==> src/rtl/fact_pkg.sv <==
// Shared types and elaboration helpers for the iterative factorial engine.
// Latency: n/a (package only).
// Backpressure: n/a (package only).
package fact_pkg;

    typedef enum logic {
        IDLE = 1'b0,
        MUL  = 1'b1
    } fact_state_t;

    // Default datapath width and the matching "multiplicative identity" pattern.
    localparam int FACT_DEF_WIDTH = 32;
    localparam logic [FACT_DEF_WIDTH-1:0] ONE = {{(FACT_DEF_WIDTH-1){1'b0}}, 1'b1};

    // Largest n whose n! still fits in an unsigned register of the given width.
    function automatic int fact_max_n(input int width);
        longint unsigned p;
        int              m;
        bit              stop;
        p    = 64'd1;
        m    = 0;
        stop = 1'b0;
        for (int k = 1; k <= 20; k++) begin
            if (!stop) begin
                if (width < 64 && (p * longint'(k)) >= (64'd1 << width)) begin
                    stop = 1'b1;
                end else begin
                    p = p * longint'(k);
                    m = k;
                end
            end
        end
        return m;
    endfunction

endpackage

==> src/rtl/fact_down_counter.sv <==
// Loadable down counter holding the remaining multiplier; gt1 flags work left.
// Latency: load/decrement visible one clock after ld/en; gt1 is decoded from the register.
// Backpressure: none; ld has priority over en.
module fact_down_counter #(
    parameter int N_WIDTH = 4
) (
    input  logic               clk,
    input  logic               rst_n,
    input  logic               ld,
    input  logic               en,
    input  logic [N_WIDTH-1:0] d,
    output logic [N_WIDTH-1:0] q,
    output logic               gt1
);

    // Load the operand on acceptance, otherwise step down once per multiply.
    always_ff @(posedge clk or negedge rst_n) begin
        if (!rst_n) begin
            q <= '0;
        end else if (ld) begin
            q <= d;
        end else if (en) begin
            q <= q - 1'b1;
        end
    end

    assign gt1 = (q > {{(N_WIDTH-1){1'b0}}, 1'b1});

endmodule

==> src/rtl/factorial_engine.sv <==
// Iterative n! engine, one multiply per clock, go/busy/done/err handshake.
// Latency: done rises max(n,1) clocks after the accepting edge; rejects answer in one clock.
// Backpressure: go is only sampled in IDLE; requests during a run are dropped. Optional macro FACT_OVF_DETECT_EN aborts on product overflow.
module factorial_engine
    import fact_pkg::*;
#(
    parameter int WIDTH   = 32,
    parameter int N_WIDTH = 4,
    parameter int MAX_N   = fact_max_n(WIDTH)
) (
    input  logic               clk,
    input  logic               rst_n,
    input  logic               go,
    input  logic [N_WIDTH-1:0] n,
    output logic               busy,
    output logic               done,
    output logic               err,
    output logic [WIDTH-1:0]   result
);

    localparam logic [WIDTH-1:0] PROD_ONE = {{(WIDTH-1){1'b0}}, 1'b1};
    localparam int unsigned      MAX_N_U  = MAX_N;

    fact_state_t        state, state_nxt;
    logic [WIDTH-1:0]   prod, prod_nxt;
    logic [WIDTH-1:0]   result_nxt;
    logic               busy_nxt, done_nxt, err_nxt;
    logic               cnt_ld, cnt_en, cnt_gt1;
    logic [N_WIDTH-1:0] cnt;
    logic               in_range;
    logic [WIDTH-1:0]   mul_lo;

    assign in_range = (32'(n) <= MAX_N_U);

`ifdef FACT_OVF_DETECT_EN
    logic [WIDTH+N_WIDTH-1:0] mul_full;
    logic                     mul_ovf;
    assign mul_full = {{N_WIDTH{1'b0}}, prod} * {{WIDTH{1'b0}}, cnt};
    assign mul_lo   = mul_full[WIDTH-1:0];
    assign mul_ovf  = |mul_full[WIDTH+N_WIDTH-1:WIDTH];
`else
    // Only the low WIDTH bits are kept, so the product wraps modulo 2^WIDTH.
    assign mul_lo = prod * {{(WIDTH-N_WIDTH){1'b0}}, cnt};
`endif

    fact_down_counter #(
        .N_WIDTH (N_WIDTH)
    ) u_cnt (
        .clk   (clk),
        .rst_n (rst_n),
        .ld    (cnt_ld),
        .en    (cnt_en),
        .d     (n),
        .q     (cnt),
        .gt1   (cnt_gt1)
    );

    // Next-state and next-output decode; everything holds unless a transition says otherwise.
    always_comb begin
        state_nxt  = state;
        prod_nxt   = prod;
        result_nxt = result;
        busy_nxt   = busy;
        done_nxt   = done;
        err_nxt    = err;
        cnt_ld     = 1'b0;
        cnt_en     = 1'b0;
        case (state)
            IDLE: begin
                if (go) begin
                    if (in_range) begin
                        cnt_ld    = 1'b1;
                        prod_nxt  = PROD_ONE;
                        busy_nxt  = 1'b1;
                        done_nxt  = 1'b0;
                        err_nxt   = 1'b0;
                        state_nxt = MUL;
                    end else begin
                        err_nxt  = 1'b1;
                        done_nxt = 1'b1;
                    end
                end
            end
            MUL: begin
                if (cnt_gt1) begin
`ifdef FACT_OVF_DETECT_EN
                    if (mul_ovf) begin
                        err_nxt   = 1'b1;
                        done_nxt  = 1'b1;
                        busy_nxt  = 1'b0;
                        state_nxt = IDLE;
                    end else begin
                        prod_nxt = mul_lo;
                        cnt_en   = 1'b1;
                    end
`else
                    prod_nxt = mul_lo;
                    cnt_en   = 1'b1;
`endif
                end else begin
                    // cnt of 0 or 1 means the product is complete (also covers 0! and 1!).
                    result_nxt = prod;
                    done_nxt   = 1'b1;
                    busy_nxt   = 1'b0;
                    state_nxt  = IDLE;
                end
            end
            default: begin
                state_nxt = IDLE;
            end
        endcase
    end

    // State, product and registered handshake outputs.
    always_ff @(posedge clk or negedge rst_n) begin
        if (!rst_n) begin
            state  <= IDLE;
            prod   <= '0;
            result <= '0;
            busy   <= 1'b0;
            done   <= 1'b0;
            err    <= 1'b0;
        end else begin
            state  <= state_nxt;
            prod   <= prod_nxt;
            result <= result_nxt;
            busy   <= busy_nxt;
            done   <= done_nxt;
            err    <= err_nxt;
        end
    end

endmodule

==> config.mk <==
export PLATFORM = asap7
export DESIGN_NAME = factorial_engine
export DESIGN_NICKNAME = d
export VERILOG_FILES = /design/src/rtl/fact_pkg.sv /design/src/rtl/fact_down_counter.sv /design/src/rtl/factorial_engine.sv
export SDC_FILE = /design/constraint.sdc
export NUM_CORES = 1
export LEC_CHECK = 0
export BUFFER_PORTS_ARGS = -buffer_cell BUFx2_ASAP7_75t_R
export CAP_MARGIN = 40
export CELL_PAD_IN_SITES_DETAIL_PLACEMENT = 1
export CELL_PAD_IN_SITES_GLOBAL_PLACEMENT = 1
export CORE_MARGIN = 0.75
export CORE_UTILIZATION = 54
export CORNER = WC
export CTS_CLUSTER_DIAMETER = 20
export CTS_CLUSTER_SIZE = 14
export DETAILED_ROUTE_END_ITERATION = 16
export GPL_ROUTABILITY_DRIVEN = 0
export PLACE_DENSITY_LB_ADDON = 0.1
export SLEW_MARGIN = 15
export SYNTH_ARGS = -nofsm -noshare
export SYNTH_HDL_FRONTEND = slang
export SYNTH_SLANG_ARGS = --single-unit
==> constraint.sdc <==
# times in ps, capacitances in fF
create_clock -name clk -period 2480 [get_ports clk]
set_input_delay 248 -clock clk [delete_from_list [all_inputs] [get_ports clk]]
set_output_delay 248 -clock clk [all_outputs]
set_load 1 [all_outputs]
# Word-level counts from Yosys, hierarchy flattened
# Cells that the tools add are included.
# word_totals
register_bits	72
output_inout_bits	35
elab_cells	43
# classes
addsub	1
mul	1
magnitude_cmp	2
n_eq_ne	4
mux	20
n_bitwise	2
n_reduce_logical	6
# op_table
cell	n
32-bit 2-to-1 mux	3
32-bit case mux with 2 select lines	1
32-bit by 4-bit multiplier with 32-bit output	1
1-bit 2-to-1 mux	11
4-bit 2-to-1 mux	2
2-bit != test (second input constant)	3
1-bit case mux with 2 select lines	3
2-bit AND reduction	3
3-bit AND reduction	2
4-bit by 1-bit greater-than comparator with 1-bit output (second input constant)	1
4-bit <= comparator (second input constant)	1
4-bit by 1-bit subtractor with 4-bit output (second input constant)	1
2-bit by 1-bit != test with 1-bit output (second input constant)	1
1-bit NOT	2
2-bit nonzero test	1

# Depth between registers and ports, before layout
# Gate-level depths: netlist (run 1).
# depth
word_depth	5
ltp_mapped	17

# Cells and area by module
# A second synthesis (run 1) with hierarchy kept.
# hier_totals
hier_cells	814
hier_area_um2	102.804
# modules_own_cells
mod	n_inst	cells_per_inst	area_each_um2	seq_area_each_um2
factorial_engine	1	787	98.998	25.777
fact_down_counter	1	27	3.805	1.516

# Least setup slack after synthesis (run 1)
# Ideal clock, no wire load.
# synth_timing
path_type	register to register
startpoint	reg u_cnt.q[1]
endpoint	reg prod[25]
setup_ps	13.8
t_arrival_ps	932.5
required_ps	2466.2
slack_ps	1533.8
stages_incl_launch_ff	16
path_buffers	3
period_less_slack_ps	946.2
path_cell_list	DFFASRHQNx1 BUFx2 BUFx2 BUFx2 NOR2x1 FAx1 INVx1 FAx1 XNOR2x2 OR5x1 OA211x2 OA21x2 OA21x2 OA21x2 OA21x2 OR4x1
# synth_via
elab_chain_len	3
word_cells_on_any_way	6
# synth_lines
item	line_no	text
start: declaration	fact_down_counter.sv:12	output logic [N_WIDTH-1:0] q,
start signal: assignment	fact_down_counter.sv:23	q <= q - 1'b1;
32-bit by 4-bit multiplier with 32-bit output or 4-bit by 1-bit greater-than comparator with 1-bit output (tied branches)	factorial_engine.sv:43, fact_down_counter.sv:27	
32-bit 2-to-1 mux or 2-bit by 1-bit != test with 1-bit output (tied branches)	-	
32-bit case mux with 2 select lines or 3-bit AND reduction (tied branches)	-	
end signal: assignment	factorial_engine.sv:125	prod <= prod_nxt;
end: declaration	factorial_engine.sv:25	logic [WIDTH-1:0] prod, prod_nxt;
# Parallel ways exist; a longest one is shown, timed or not. The select of a mux whose other input is x is not followed.
# A chain may end at the register's enable or synchronous reset.

# Worst setup path in the final report (run 1)
# layout_timing
startpoint	reg u_cnt.q[1]
endpoint	reg prod[22]
# Same word-level chain as after synthesis.

==> flow_summary.toml, run 1 <==
[sta]
hold_viol = 0
period_minus_slack_ps = 1006
skew_ps = 7.680
timing.fmax_mhz = 993.8
fin_crit_sh_pct = 40.57
final-setup-viol-count = 0
slew_violations = 0
fin_setup_tns_ps = 0
rsz0062_at_grt = "no"
tightestPinTransition_ps = 233.0
max_slew_margin_pct = 27.18

[setup_path]
crit_type = "register to register"
r2r-start = "u_cnt.q[1]"
end_kind = "register"
path_cells = "BUFx3 > NOR2x1 > XNOR2x2 > XNOR2x2 > FAx1 > FAx1 > INVx1 > OA221x2 > OA211x2 > OR4x1 > AND3x1 > OAI21x1 > XNOR2x2 > OAI22x1"
path_max_fanout = 37
crit_top_cell = "XNOR2x2"
critical_path.top_delay_family = "adder cells"
worst_path_max_delay_cell = "FAx1"
crit_required_ps = 2542
cpPeakStageDelay_ps = 137
startpoint = "u_cnt.q[1]"
cp.arrival_ps = 1068
worstSetupStartpointType = "register"
critPathBufInv = 2

[cells_and_area]
syn2layout_area_growth_pct = 7.068
nNetsFinal = 951
antenna_cells = 0
final_cell_mix = "114 x NOR2x1, 96 x INVx1, 72 x DFFASRHQNx1, 72 x TIEHIx1, 61 x OA21x2"
finish.utilization_pct = 58.72
drive_gt1_share_pct = 35.12
final_common_cell = "NOR2x1"

[synth]
avgSynthCellArea_um2 = 0.1292
synth.area.top_cells = "DFFASRHQNx1 26%, FAx1 11%, NOR2x1 9.5%"
synth_top_cell_area_share_pct = 25.94
ys_warn_count = 1
ys_seq_elements = 72
syn-cell-area_um2 = 105.2
synth_area_leader_cell = "DFFASRHQNx1"
seq_area_frac_synth_pct = 25.94
netlist-cell-type-count = 38
synthCells = 814

[drt]
wire_per_inst_um = 2.151
drc = 0
via_per_inst = 7.032
drt_iter0_drc = 222
routed_wl_mm = 2.142
vias = 7004
ant_nets = 0
firstDrtPassIters = 4

[global_routing]
track_usage_pct = 11.15
grt_max_degree = 44
grt_pass1_wl_mm = 3.506
grt_pass1_vias = 7158
overflow = 0

[die]
die-area_um2 = 239.0
io_pins = 42
fp.dieH_um = 15.46
initial_core_util_pct = 54.84
die_x_um = 15.46
row_count = 51
fp.coreArea_um2 = 191.8

[run_status]
status = "finished clean"

[flow_run]
drv_cap = 0

[clock_network]
numCtsBuffers = 9
cts.path.max_buffers = 2
path_clk_slew_ps = 45
cts.sink_count = 72
clockRootBuffer = "BUFx4"
clk_latency_ps = 98
cts_tree = "done"
htree_levels = 3
cts_resized = 0
cts_setup_buffers = 0
hold_buffers = 0

[placement]
port-buffer-count = 41
hpwl_mm = 1.597

[hold_path]
hold_start = "err"
hold_class = "register to register"
[flip-flops by register name, indices dropped and copies added, names as in the netlist]
signal and cells:
busy 1, u_cnt.q 4, result 32, prod 32, err 1, done 1, state 1
[routing by layer]
metal / global-route usage [%] / wire length [um] / vias to the layer above
M1: - / - / 2569
M2: 24.98 / 796 / 4103
M3: 24.80 / 1152 / 282
M4: 1.996 / 147 / 50
M5: 2.097 / 44 / 0
M6: 0 / 0 / 0
M7: 0 / 0 / -
[path summary, 6_finish.rpt]
check	slack [ps]	depth (start not counted)	endpoint
min reg2reg	86	1	err
max reg2reg	1474	14	prod[22]
min in group asynchronous	179	1	result[22]
min	86	1	err
max in group asynchronous	2095	2	result[7]
max	1474	14	prod[22]
[kinds of logic (layout without fill, tap and decap cells)]
logic type | Yosys count | in the layout | share of synthesized area [%]
adder cells (fa/ha/maj) | 82 | 82 | 14.04
flip-flops | 72 | 72 | 25.94
AND/OR/NAND/NOR | 283 | 283 | 24.25
AO/OA/AOI/OAI | 150 | 150 | 16.91
XOR/XNOR | 68 | 68 | 10.38
buffers and inverters | 158 | 167 | 8.440
other | 1 | 72 | 0.04157
[worst reg2reg max path, stage delays in order, from the launching register on]
cell and delay, ps:
DFFASRHQNx1 89, BUFx3 107, NOR2x1 79, XNOR2x2 56, XNOR2x2 56, FAx1 137, FAx1 66, INVx1 38
OA221x2 63, OA211x2 53, OR4x1 56, AND3x1 36, OAI21x1 46, XNOR2x2 67, OAI22x1 20
[stage by stage]
stage / hold WS, ps / instances / cell area (um^2) / setup slack [ps]
after floorplan: 82.60 / 885 / 108.3 / 1534
after global placement: 85.89 / 974 / 110.3 / 1496
after detailed placement: 88.27 / 974 / 110.3 / 1476
after CTS: 87.63 / 990 / 112.2 / 1464
after global routing: 90.67 / 996 / 112.6 / 1436
final: 86.36 / 996 / 112.6 / 1474
[synthesized netlist by cell type]
master,count
OA211x2,9
DFFASRHQNx1,72
AO221x1,2
AOI21x1,6
OA221x2,3
OAI21x1,6
OA22x2,5
XNOR2x2,38
OA21x2,61
OR2x2,53
OR5x1,3
OR4x1,10
AO21x1,17
BUFx6f,2
AND2x2,16
AND4x1,4
NOR2x1,114
BUFx3,1
INVx1,96
OAI22x1,28
NAND2x1,51
AND3x1,8
TIEHIx1,1
AO32x1,4
AND5x1,1
XOR2x1,1
BUFx2,59
MAJx2,27
OA31x2,1
AO22x1,3
NOR3x1,3
AOI211x1,2
AO21x2,1
XOR2x2,29
NAND3x1,3
AOI22x1,2
FAx1,55
OR3x1,17
[final cells by class]
type	instances	area, um^2
Clock buffer	9	0.9185
Clock inverter	7	0.9914
Fill cell	1428	79.20
Inverter	96	4.199
Multi-Input combinational cell	583	68.99
Sequential cell	72	27.29
Tap cell	102	2.974
Tie cell	72	3.149
Timing Repair Buffer	55	4.126
Power of run 1 is left out: the tool's default activity adds up to more than one toggle a clock period on the data nets, which glitch-free logic cannot reach.
==> run 2, diff against run 1 <==
- CORE_UTILIZATION: 54 -> 50
- clock period: 2480 -> 1020 ps (I/O delays scaled with it)
==> run 2 against run 1 <==
Sequential share of layout area down 0.60 points. Cell area up 2.5%. Clock skew up 0.64 ps. First-iteration DRC count down 35%. Largest cell class unchanged.
==> flow_summary.toml, run 2 (synthesis results as in run 1) <==
[die]
die_x_um = 16.01
initial_core_util_pct = 50.80
row_count = 53
io_pins = 42
fp.dieH_um = 16.01
die-area_um2 = 256.2
fp.coreArea_um2 = 207.1

[setup_path]
r2r_slack_ps = 54
cp.arrival_ps = 1024
end_kind = "register"
reg2reg_to = "prod[22]"
path_max_fanout = 9
crit_required_ps = 1078
worstSetupStartpointType = "register"
r2r-start = "u_cnt.q[3]"
rr_worst_depth = 13
crit_type = "register to register"

[global_routing]
track_usage_pct = 10.57
overflow = 0
grt_max_degree = 49
grt_pass1_vias = 7075
grt_pass1_wl_mm = 3.559

[drt]
wire_per_inst_um = 2.095
firstDrtPassIters = 4
routed-wl-m4_um = 119
m3_length_mm = 1.141
vias = 7124
wl_m2_um = 853
ant_nets = 0
drt_iter0_drc = 145
via_per_inst = 6.930
routed_wl_mm = 2.154
drc = 0

[clock_network]
clockRootBuffer = "BUFx4"
cts.sink_count = 72
cts_resized = 0
path_clk_slew_ps = 41
cts.path.max_buffers = 2
htree_levels = 3
numCtsBuffers = 9
clk_latency_ps = 96
cts_tree = "done"

[sta]
fin_setup_tns_ps = 0
skew_ps = 8.316
final-setup-viol-count = 0
tightestPinTransition_ps = 254.8
hold_viol = 0
period_minus_slack_ps = 965.7
fin_crit_sh_pct = 94.67
rsz0062_at_grt = "no"
slew_violations = 0
timing.fmax_mhz = 1036
max_slew_margin_pct = 20.38

[cells_and_area]
final_cell_mix = "114 x NOR2x1, 96 x INVx1, 73 x BUFx2"
biggestRegsByFlops = "prod x32, result x32, u_cnt.q x4"
syn2layout_area_growth_pct = 9.784
final_common_cell = "NOR2x1"
finish.utilization_pct = 55.77
antenna_cells = 0
drive_gt1_share_pct = 37.09
nNetsFinal = 979

[hold_path]
hold_class = "input pin to asynchronous set/reset pin"

[placement]
hpwl_mm = 1.666
port-buffer-count = 41

[run_status]
status = "finished clean"

[flow_run]
drv_cap = 0
## run 2: critical path, cell delays in order, from the launching register on
cell and delay [ps]:
DFFASRHQNx1 143, BUFx2 78, NOR2x1 37, FAx1 75, INVx1 31, FAx1 163
OR2x2 63, MAJx2 44, OA211x2 60, OR4x1 58, AND3x1 37, OAI21x1 47
XNOR2x2 68, OAI22x1 20
## run 2: cell type report
type | instances | area, um^2
Sequential cell | 72 | 27.29
Clock inverter | 4 | 0.5832
Fill cell | 1502 | 91.59
Clock buffer | 12 | 1.531
Multi-Input combinational cell | 583 | 68.99
Timing Repair Buffer | 83 | 6.663
Tie cell | 72 | 3.149
Tap cell | 106 | 3.091
Inverter | 96 | 4.199
## run 2: timing repair
action,in CTS,in global routing
endpoints found under the setup margin,0,5
setup buffers,0,10
hold endpoints to repair,0,5
hold buffers,0,1
## run 2: worst max-delay path by stage
stage                     slack [ps]       end        from  cells after the start
after floorplan                   74  prod[25]  u_cnt.q[1]                     15
after global placement            59  prod[24]  u_cnt.q[1]                     13
after detailed placement          28  prod[22]  u_cnt.q[2]                     13
after CTS                         18  prod[22]  u_cnt.q[2]                     13
after global routing              12  prod[31]  u_cnt.q[3]                     13
final                             54  prod[22]  u_cnt.q[3]                     13
## run 2: stage by stage
stage | setup slack (ps) | cell area (um^2) | hold slack (ps) | std cells
detailed placement | 27.79 | 112.0 | 88.97 | 999
floorplan | 73.76 | 108.3 | 73.75 | 885
global route | 11.53 | 115.5 | 10.35 | 1028
CTS | 18.27 | 114.1 | 38.67 | 1015
global placement | 59.00 | 111.8 | 86.49 | 997
finish | 54.34 | 115.5 | 17.72 | 1028
## run 2: routing by layer
layer | share of wire [%] | global-route usage [%] | up-vias
M3 | 53 | 22.53 | 263
M6 | 0 | 0 | 0
M1 | - | - | 2624
M5 | 1.9 | 2.037 | 0
M4 | 5.5 | 1.730 | 43
M7 | 0 | 0 | -
M2 | 40 | 24.85 | 4194
Power of run 2 is left out for the same reason.
==> run 3, diff against run 2 <==
- REMOVE_ABC_BUFFERS: not set -> 1
==> run 3 against run 2 <==
Core utilization is 0.60 points lower. Worst hold slack better by 13 ps. Largest cell class unchanged. Maximum frequency down 2.2%. Register-to-register slack got worse by 21 ps. Critical endpoint is now prod[24]. Clock skew shrank 1.3 ps. Critical path type unchanged.
==> flow_summary.toml, run 3 (synthesis results as in run 1) <==
[cells_and_area]
antenna_cells = 0
final_common_cell = "NOR2x1"
biggestRegsByFlops = "prod x32, result x32, u_cnt.q x4"
finish.utilization_pct = 55.17
drive_gt1_share_pct = 36.40
final_cell_mix = "114 x NOR2x1, 96 x INVx1, 72 x DFFASRHQNx1, 72 x TIEHIx1, 64 x BUFx2"
syn2layout_area_growth_pct = 8.606
nNetsFinal = 969

[clock_network]
numCtsBuffers = 9
clk_latency_ps = 97
cts_tree = "done"
cts.sink_count = 72
htree_levels = 3
cts.path.max_buffers = 2
cts_resized = 0
clockRootBuffer = "BUFx4"
path_clk_slew_ps = 41

[placement]
port-buffer-count = 41
hpwl_mm = 1.692

[hold_path]
hold_class = "input pin to asynchronous set/reset pin"

[die]
io_pins = 42
initial_core_util_pct = 50.80
fp.dieH_um = 16.01
die_x_um = 16.01
die-area_um2 = 256.2
row_count = 53
fp.coreArea_um2 = 207.1

[setup_path]
end_kind = "register"
crit_type = "register to register"
r2r-start = "u_cnt.q[1]"
crit_required_ps = 1082
worstSetupStartpointType = "register"
cp.arrival_ps = 1049
path_max_fanout = 11
startpoint = "u_cnt.q[1]"

[sta]
timing.fmax_mhz = 1013
max_slew_margin_pct = 30.56
fin_crit_sh_pct = 96.77
slew_violations = 0
period_minus_slack_ps = 987.1
rsz0062_at_grt = "no"
tightestPinTransition_ps = 222.2
final-setup-viol-count = 0
skew_ps = 6.985
whs_ps = 30.37
hold_viol = 0

[global_routing]
grt_pass1_vias = 7058
track_usage_pct = 10.59
grt_pass1_wl_mm = 3.567
grt_max_degree = 43
overflow = 0

[drt]
vias = 7155
routed_wl_mm = 2.185
via_per_inst = 7.028
wire_per_inst_um = 2.146
firstDrtPassIters = 4
ant_nets = 0
drc = 0
drt_iter0_drc = 168

[flow_run]
drv_cap = 0

[run_status]
status = "finished clean"
==> run 3: worst paths after layout <==
check | end | slack, ps | cells after the start
setup / recovery | prod[24] | 33 | 13
hold / removal | result[24] | 30 | 1
setup reg to reg | prod[24] | 33 | 13
hold reg to reg | err | 87 | 1
max in group asynchronous | result[13] | 788 | 2
min in group clk | u_cnt.q[3] | 40 | 2
==> run 3: final cells by class <==
cell class	count	area (um^2)
clock buffers	10	1.123
clock inverters	6	0.8165
fillers	1507	92.83
inverters	96	4.199
multi-input cells	583	68.99
flip-flops and latches	72	27.29
well taps	106	3.091
tie cells	72	3.149
repair buffers	73	5.599
==> run 3: per-layer routing <==
metal	routed length (um)	global-route usage (%)	vias up
M2	902	25.76	4234
M6	0	0	0
M7	0	0	-
M1	-	-	2606
M4	132	1.548	35
M3	1116	21.86	280
M5	33	2.226	0
==> run 3: timing repair <==
| action | 4_1_cts | 5_1_grt |
|---|---|---|
| setup buffers | 0 | 5 |
| endpoints found under the setup margin | 0 | 3 |
| hold buffers | 0 | 0 |
==> run 3: worst max-delay path, cell delays in order, from the launching register on <==
cell	delay [ps]
DFFASRHQNx1	151
BUFx2	93
NOR2x1	43
FAx1	69
INVx1	29
FAx1	157
OR2x2	67
AO21x1	45
OA211x2	53
OR5x1	72
OA211x2	66
OA21x2	41
XOR2x2	41
OAI22x1	21
==> run 3: stage by stage <==
step	instances	TNS (ps)	area [um^2]	worst slack, ps
4_1_cts	1011	0	113.7	17.07
6_report	1018	0	114.3	32.93
3_5_place_dp	995	0	111.8	22.64
5_1_grt	1018	0	114.3	2.145
2_1_floorplan	823	-614.6	103.6	-58.03
3_3_place_gp	993	0	111.6	40.08
Power of run 3 is left out for the same reason.
